`src/rtl/imem_loader.sv`:
```
// imem_loader: assembles a big-endian byte stream into 32-bit words, writes
// them sequentially into the instruction memory and holds the CPU in reset
// until a complete program image has been loaded.
//
// Optional feature macro: IMEM_LOADER_CHECKSUM_EN
//   When defined, a 32-bit running sum of the written words is compared with
//   one trailing checksum word; a mismatch sets Chk_Err and keeps the CPU in
//   reset. When undefined there is no CHECK state and Chk_Err is tied low.
//
// Ports:
//   Clk        system clock (rising edge)
//   Reset      asynchronous active-low reset
//   Load_Start one-cycle pulse starting a load (sampled only in IDLE)
//   Load_Len   number of words to load (saturated to the memory depth)
//   In_Valid   byte-stream valid
//   In_Data    byte-stream data
//   In_Ready   byte accepted when In_Valid && In_Ready
//   IM_We      instruction-memory write enable
//   IM_Addr    instruction-memory word address
//   IM_Wdata   instruction-memory write data
//   Cpu_Reset  active-high reset to the core
//   Busy       high in RECV, WRITE and CHECK
//   Done       one-cycle pulse when a load finishes
//   Chk_Err    sticky checksum-mismatch flag
module imem_loader #(
    parameter int ADDR_WIDTH = 10,
    parameter int START_ADDR = 0
) (
    input  logic                  Clk,
    input  logic                  Reset,
    input  logic                  Load_Start,
    input  logic [ADDR_WIDTH:0]   Load_Len,
    input  logic                  In_Valid,
    input  logic [7:0]            In_Data,
    output logic                  In_Ready,
    output logic                  IM_We,
    output logic [ADDR_WIDTH-1:0] IM_Addr,
    output logic [31:0]           IM_Wdata,
    output logic                  Cpu_Reset,
    output logic                  Busy,
    output logic                  Done,
    output logic                  Chk_Err
);
    typedef enum logic [2:0] {S_IDLE, S_RECV, S_WRITE, S_CHECK, S_DONE} state_t;

    localparam logic [ADDR_WIDTH:0]   DEPTH = {1'b1, {ADDR_WIDTH{1'b0}}};
    localparam logic [ADDR_WIDTH-1:0] START = ADDR_WIDTH'(START_ADDR);
`ifdef IMEM_LOADER_CHECKSUM_EN
    localparam state_t S_TAIL = S_CHECK;
`else
    localparam state_t S_TAIL = S_DONE;
`endif

    state_t                state_q, state_d;
    logic [ADDR_WIDTH:0]   len_q, len_d;
    logic [ADDR_WIDTH:0]   word_cnt_q, word_cnt_d;
    logic [ADDR_WIDTH-1:0] addr_q, addr_d;
    logic [31:0]           word_q, word_d;
    logic [1:0]            byte_cnt_q, byte_cnt_d;
    logic                  booted_q, booted_d;
    logic                  accept;
`ifdef IMEM_LOADER_CHECKSUM_EN
    logic [31:0]           sum_q, sum_d;
    logic                  chk_err_q, chk_err_d;
`endif

    assign In_Ready  = (state_q == S_RECV) || (state_q == S_CHECK);
    assign accept    = In_Valid && In_Ready;
    assign IM_We     = (state_q == S_WRITE);
    assign IM_Addr   = addr_q;
    assign IM_Wdata  = word_q;
    assign Busy      = (state_q == S_RECV) || (state_q == S_WRITE) || (state_q == S_CHECK);
    assign Done      = (state_q == S_DONE);
    // Any non-idle state is a load in progress, so the core is held in reset.
    assign Cpu_Reset = (state_q != S_IDLE) || !booted_q;
`ifdef IMEM_LOADER_CHECKSUM_EN
    assign Chk_Err   = chk_err_q;
`else
    assign Chk_Err   = 1'b0;
`endif

    always_comb begin
        state_d    = state_q;
        len_d      = len_q;
        word_cnt_d = word_cnt_q;
        addr_d     = addr_q;
        word_d     = word_q;
        byte_cnt_d = byte_cnt_q;
        booted_d   = booted_q;
`ifdef IMEM_LOADER_CHECKSUM_EN
        sum_d      = sum_q;
        chk_err_d  = chk_err_q;
`endif
        case (state_q)
            S_IDLE: begin
                if (Load_Start) begin
                    // Any length with the top bit set is at least the depth.
                    len_d      = Load_Len[ADDR_WIDTH] ? DEPTH : Load_Len;
                    addr_d     = START;
                    word_cnt_d = '0;
                    byte_cnt_d = '0;
                    booted_d   = 1'b0;
`ifdef IMEM_LOADER_CHECKSUM_EN
                    sum_d      = '0;
                    chk_err_d  = 1'b0;
`endif
                    state_d    = (len_d == '0) ? S_TAIL : S_RECV;
                end
            end
            S_RECV: begin
                if (accept) begin
                    word_d     = {word_q[23:0], In_Data};
                    byte_cnt_d = byte_cnt_q + 2'd1;
                    state_d    = (byte_cnt_q == 2'd3) ? S_WRITE : S_RECV;
                end
            end
            S_WRITE: begin
                addr_d     = addr_q + ADDR_WIDTH'(1);
                word_cnt_d = word_cnt_q + (ADDR_WIDTH+1)'(1);
`ifdef IMEM_LOADER_CHECKSUM_EN
                sum_d      = sum_q + word_q;
`endif
                state_d    = (word_cnt_d == len_q) ? S_TAIL : S_RECV;
            end
`ifdef IMEM_LOADER_CHECKSUM_EN
            S_CHECK: begin
                if (accept) begin
                    word_d     = {word_q[23:0], In_Data};
                    byte_cnt_d = byte_cnt_q + 2'd1;
                    if (byte_cnt_q == 2'd3) begin
                        chk_err_d = ({word_q[23:0], In_Data} != sum_q);
                        state_d   = S_DONE;
                    end
                end
            end
`endif
            S_DONE: begin
`ifdef IMEM_LOADER_CHECKSUM_EN
                booted_d = !chk_err_q;
`else
                booted_d = 1'b1;
`endif
                state_d  = S_IDLE;
            end
            default: state_d = S_IDLE;
        endcase
    end

    always_ff @(posedge Clk or negedge Reset) begin
        if (!Reset) begin
            state_q    <= S_IDLE;
            len_q      <= '0;
            word_cnt_q <= '0;
            addr_q     <= '0;
            word_q     <= '0;
            byte_cnt_q <= '0;
            booted_q   <= 1'b0;
`ifdef IMEM_LOADER_CHECKSUM_EN
            sum_q      <= '0;
            chk_err_q  <= 1'b0;
`endif
        end else begin
            state_q    <= state_d;
            len_q      <= len_d;
            word_cnt_q <= word_cnt_d;
            addr_q     <= addr_d;
            word_q     <= word_d;
            byte_cnt_q <= byte_cnt_d;
            booted_q   <= booted_d;
`ifdef IMEM_LOADER_CHECKSUM_EN
            sum_q      <= sum_d;
            chk_err_q  <= chk_err_d;
`endif
        end
    end
endmodule

```
`config.mk`:
```
export PLATFORM = asap7
export DESIGN_NAME = imem_loader
export DESIGN_NICKNAME = d
export VERILOG_FILES = /design/src/rtl/imem_loader.sv
export SDC_FILE = /design/constraint.sdc
export NUM_CORES = 1
export LEC_CHECK = 0
export ABC_AREA = 0
export ABC_CLOCK_PERIOD_IN_PS = 220
export BUFFER_PORTS_ARGS = -buffer_cell BUFx4_ASAP7_75t_R
export CAP_MARGIN = 25
export CELL_PAD_IN_SITES_DETAIL_PLACEMENT = 1
export CELL_PAD_IN_SITES_GLOBAL_PLACEMENT = 2
export CORE_ASPECT_RATIO = 1.5
export CORE_MARGIN = 1
export CORE_UTILIZATION = 34
export CORNER = BC
export DETAILED_ROUTE_END_ITERATION = 6
export PLACE_DENSITY = 0.79
export SYNTH_ARGS = -nofsm -noshare
export SYNTH_HDL_FRONTEND = slang
export SYNTH_SLANG_ARGS = --single-unit
```
`constraint.sdc`:
```
# times in ps, capacitances in fF
create_clock -name Clk -period 220 [get_ports Clk]
set_input_delay 11 -clock Clk [delete_from_list [all_inputs] [get_ports Clk]]
set_output_delay 11 -clock Clk [all_outputs]
set_load 1 [all_outputs]
```
## After elaboration in Yosys (flattened, before gate mapping)

Index checks and enable logic that the tools add are counted.

| operators by class | value |
|---|---|
| $add $sub $neg | 3 |
| $mul | 0 |
| div/mod/pow operators | 0 |
| order comparisons | 0 |
| equal/unequal tests | 8 |
| shift operators | 0 |
| muxes and demuxes | 16 |
| bitwise logic cells | 0 |
| reductions and logical operators | 18 |

Operators with widths:

| operator | count |
|---|---|
| 2-to-1 mux 11 bit | 2 |
| case mux 11 bit (2 select lines) | 1 |
| case mux 10 bit (2 select lines) | 1 |
| 2-to-1 mux 3 bit | 4 |
| adder 11 x 1 -> 11 bit (second input constant) | 1 |
| equality test 11 bit | 1 |
| zero test 11 bit | 1 |
| adder 10 x 1 -> 10 bit (second input constant) | 1 |
| 2-to-1 mux 10 bit | 1 |
| AND reduction 2 bit | 5 |
| case mux 3 bit (3 select lines) | 1 |
| equality test 3 x 2 -> 1 bit (second input constant) | 2 |
| 2-to-1 mux 2 bit | 3 |
| nonzero test 2 bit | 3 |
| logical OR 1 bit | 4 |
| != test 2 bit (second input constant) | 2 |
| case mux 2 bit (2 select lines) | 1 |
| equality test 3 x 1 -> 1 bit (second input constant) | 1 |
| equality test 3 bit (second input constant) | 1 |
| zero test 3 bit | 1 |
| AND reduction 3 bit | 1 |
| nonzero test 3 bit | 1 |
| adder 2 x 1 -> 2 bit (second input constant) | 1 |
| equality test 2 bit (second input constant) | 1 |
| other kinds (4) | 4 |

| word-level totals | value |
|---|---|
| register bits after elaboration | 70 |
| bits in latches | 0 |
| memory bits (writable) | 0 |
| ROM bits | 0 |
| output and inout bits | 48 |
| memories kept | 0 |

## Longest topological paths before layout

| logic depth | value |
|---|---|
| depth after elaboration | 5 |
| gate-level depth with buffers | 8 |
| depth with buffers taken out | 6 |

## Least setup slack after synthesis

No wires, ideal clock.

| timing path | value |
|---|---|
| path type | register to register |
| start point | register word_cnt_q[3] |
| end point | register state_q[2] |
| setup time | 15.7 ps |
| arrival | 219.6 ps |
| slack | -15.3 ps |
| stages on the path, launching flop included | 8 |
| buffers on the path | 1 |
| cells stage by stage | DFFASRHQNx1 OR5x1 BUFx6f AND3x1 OR3x1 OR5x1 OR4x1 OAI22x1 |

| between the ends | value |
|---|---|
| cells in the longest elaborated chain, start to end | 4 |

RTL lines:

| what | RTL line | RTL |
|---|---|---|
| start: declaration | 56 | `logic [ADDR_WIDTH:0] word_cnt_q, word_cnt_d;` |
| start signal: assignment | 165 | `word_cnt_q <= word_cnt_d;` |
| adder 11 x 1 -> 11 bit | 119 | `word_cnt_d = word_cnt_q + (ADDR_WIDTH+1)'(1);` |
| equality test 11 bit | 123 | `state_d = (word_cnt_d == len_q) ? S_TAIL : S_RECV;` |
| 2-to-1 mux 3 bit | 123 |  |
| case mux 3 bit (3 select lines) | 94 | `case (state_q)` |
| end signal: assignment | 163 | `state_q <= state_d;` |
| end: declaration | 54 | `state_t state_q, state_d;` |

No other way between the ends.
A chain may end at the register's enable or synchronous reset.

## Worst setup path after layout

| timing path | value |
|---|---|
| start point | register word_cnt_q[0] |
| end point | register state_q[2] |

Same word-level chain as after synthesis.

==> metrics.md <==
| Metric | Value |
|---|---|
| Routed len/inst | around 1.7 um |
| Max IR drop VDD | roughly 8 mV |
| PnR worst setup slack | -4.82 ps |
| Startpoint Class | flip-flop |
| P&R area growth vs syn | 34.7% |
| Largest net degree at the start of global routing | 68 |
| Setup CP Type | reg -> reg |
| Cell Rows | 57 |
| Yosys reg bits | 70 |
| Die H | between 15 and 20 um |
| Share of cells above drive strength 1 | roughly 37% |
| Fmax | 4.45 GHz |
| Total CTS buffers | 9 |
| Tightest Pin Transition | between 150 and 200 ps |
| Type of the most critical hold path | in -> reg |
| Largest family of logic cells by synthesized area | simple AND/OR/NAND/NOR gates |
| Via Count | around 4100 |
| Violated checks | negative setup slack |
| Xor/xnor cell area share of the yosys netlist | around 3.5% |
| Port bufs | 69 |
| Final Critical Period | ~220 ps |
| Number of global-route vias before repair | ~4200 |
| Nets | 617 |
| Die area | 216 um2 |
| Remaining Overflow, GRT | 0 |
| Root Buffer | BUFx4 |
| WP data required | between 200 and 300 ps |
| RSZ-0062 raised after global routing | true |
| Ant. Diodes | 0 |
| Core area | approximately 160 um2 |
| Vias per cell | 5.81 |
| Number of synthesis warnings | 1 |
| Starting Density | 34.5% |
| Fillers | 1101 |
| R2R setup slack | -5 ps |
| I/O Pins | 71 |
| Mapped Cells | 396 |
| Slew HR | approximately 48% |
| CP max FO | 7 |
| Clock skew | about 3.2 ps |
| Die W | 12.3 um |
| Clk sinks | 70 |
| Sequential area share after synthesis | 48.8% |
| First-pass GRT wire length | about 2000 um |
| Setup WS pre-CTS | -5.79 ps |
| GRT Overall Usage | between 7 and 8% |
| CTS tree | done |
| Non-filler cells, final | 712 |
| Max-capacitance violation count | 0 |
| Final period util | 102% |
| Leakage | approximately 40 nW |
| Final wirelength | 1210 um |
| Post-synth cell types | 27 |
| Avg Synthesized Cell Area | between 0.1 and 0.15 um2 |
| Final Hold Fails | 0 |
| Adder-Cell Fraction of Synth Area | 0% |
| Post-DP HPWL | 918 um |
| Cells after DPL | 656 |
| Simple-Gate Fraction of Synth Area | between 20% and 30% |
| H-Tree Depth | 3 |
| Skew-Pair Late Insertion Delay | between 40 and 50 ps |
| Pre-antenna DRT Iters | 4 |
| Synth Cell Area | 54.4 um2 |
| Drt drc | 0 |
| Clock slew at reported path FFs | around 19 ps |
| Crit path DAT | between 200 and 300 ps |
| Initial detailed-routing violation count | 81 |
| CP Capture Type | flip-flop |
| Final GP Congestion | about 0.52 |
| Power Density | between 20000 and 30000 nW/um2 |
| Routed Antenna Nets | 0 |
| Outcome | finished, violations left |
| # setup viols final | 2 |
| Finished Core Util | 46.4% |
| Slew Viols, Final | 0 |
| Buffer depth of the longest clock path | 2 |
| Post-synthesis compound-gate area fraction | between 10% and 20% |
==> logic make-up after synthesis <==
family          after synthesis
compound gates              101
xor+xnor                     12
buf+inv                      91
flops                        70
other cells                   2
simple gates                120
==> worst paths after layout <==
path	start	end	depth (start not counted)
max	word_cnt_q[0]$_DFFE_PN0P_	state_q[2]$_DFFE_PN0P_	7
min	Load_Len[8]	len_q[8]$_DFFE_PN0P_	4
max reg2reg	word_cnt_q[0]$_DFFE_PN0P_	state_q[2]$_DFFE_PN0P_	7
min reg2reg	booted_q$_DFFE_PN0P_	booted_q$_DFFE_PN0P_	1
max in group asynchronous	Reset	IM_Wdata[16]$_DFFE_PN0P_	4
min in group asynchronous	Reset	IM_Wdata[9]$_DFFE_PN0P_	3
==> registers in the layout, indices dropped and copies added (netlist names) <==
| signal | count |
|---|---|
| len_q | 11 |
| state_q | 3 |
| byte_cnt_q | 2 |
| IM_Wdata | 32 |
| IM_Addr | 10 |
| booted_q | 1 |
| word_cnt_q | 11 |
==> critical path, stage by stage (launching register included) <==
cell         delay [ps]
DFFASRHQNx1          44
OR5x2                49
BUFx3                18
OR2x2                17
AND3x1               12
OR5x1                32
OR4x1                27
OAI22x1              11
==> metal layers <==
metal / GRT usage (%) / routed length [um]
M3: 16.1 / 666
M7: 0 / 0
M6: 0 / 0
M4: 1.83 / 62
M2: 13.7 / 442
M5: 2.49 / 37
==> cells in the final DEF (no fill, tap or decap), drive strengths merged, types with 5 or more instances in the layout <==
cell,instances
OR4,7
INV,75
AO21,42
TIEHI,70
BUF,149
OR3,16
OA21,38
XNOR2,7
OR2,6
OAI21,13
NOR2,6
AND2,8
NAND2,32
AND3,36
DFFASRHQN,70
XOR2,5
OR5,5
==> stage by stage <==
stage	cell area, um2	total power, mW	hold WS, ps	TNS (ps)
2_1_floorplan	57.4	1.36	-5.90	-15.7
3_3_place_gp	68.9	1.67	38.4	-3.02
3_5_place_dp	68.9	1.68	39.3	-5.87
4_1_cts	73.0	2.00	0.259	-5.50
5_1_grt	73.3	2.07	0.277	-16.5
6_report	73.3	1.99	0.743	-7.43
==> Yosys cell counts (all sizes together) <==
cell	number	share of area (%)
OAI21	13	2.8
XOR2	5	1.5
NOR3	2	0.59
OAI22	2	0.54
AND3	36	5.8
OA21	38	7.1
AO32	1	0.21
OR3	16	2.6
OR4	7	1.3
AO21	42	6.8
OR5	5	1.1
XNOR2	7	2.1
AO31	1	0.43
AND4	2	0.38
DFFASRHQN	70	49
TIEHI	1	0.080
INV	69	5.5
OA211	2	0.43
BUF	22	3.2
AOI21	2	0.43
NAND2	32	5.1
AND2	8	1.3
OR2	6	0.96
TIELO	1	0.080
NOR2	6	0.96
==> power by group <==
group	total [mW]	switching, mW	internal [mW]	leakage (nW)
Clock	0.296	0.184	0.113	1.01
Combinational	0.948	0.407	0.541	31.4
Sequential	0.743	0.110	0.632	7.82
Total	1.99	0.701	1.29	40.2
==> cell type report <==
class | instances | area (um2) | area share (%)
clock inverter | 6 | 0.467 | 0.636
clock buffer | 9 | 0.919 | 1.25
inverter | 69 | 3.02 | 4.12
multi-input combinational | 233 | 23.1 | 31.4
tie | 71 | 3.11 | 4.23
tap | 114 | 3.32 | 4.53
sequential | 70 | 26.5 | 36.2
timing repair buffer | 140 | 12.9 | 17.6
==> what timing repair did <==
action                                  CTS  global route
setup buffers                             2             4
endpoints found under the setup margin    3             3
gates cloned                              0             0
gates resized for setup                   1             0
endpoints found under the hold margin    93             0
hold buffers                             35             0
pin swaps                                 0             4
Note: power is estimated with default switching activity, not from simulation.
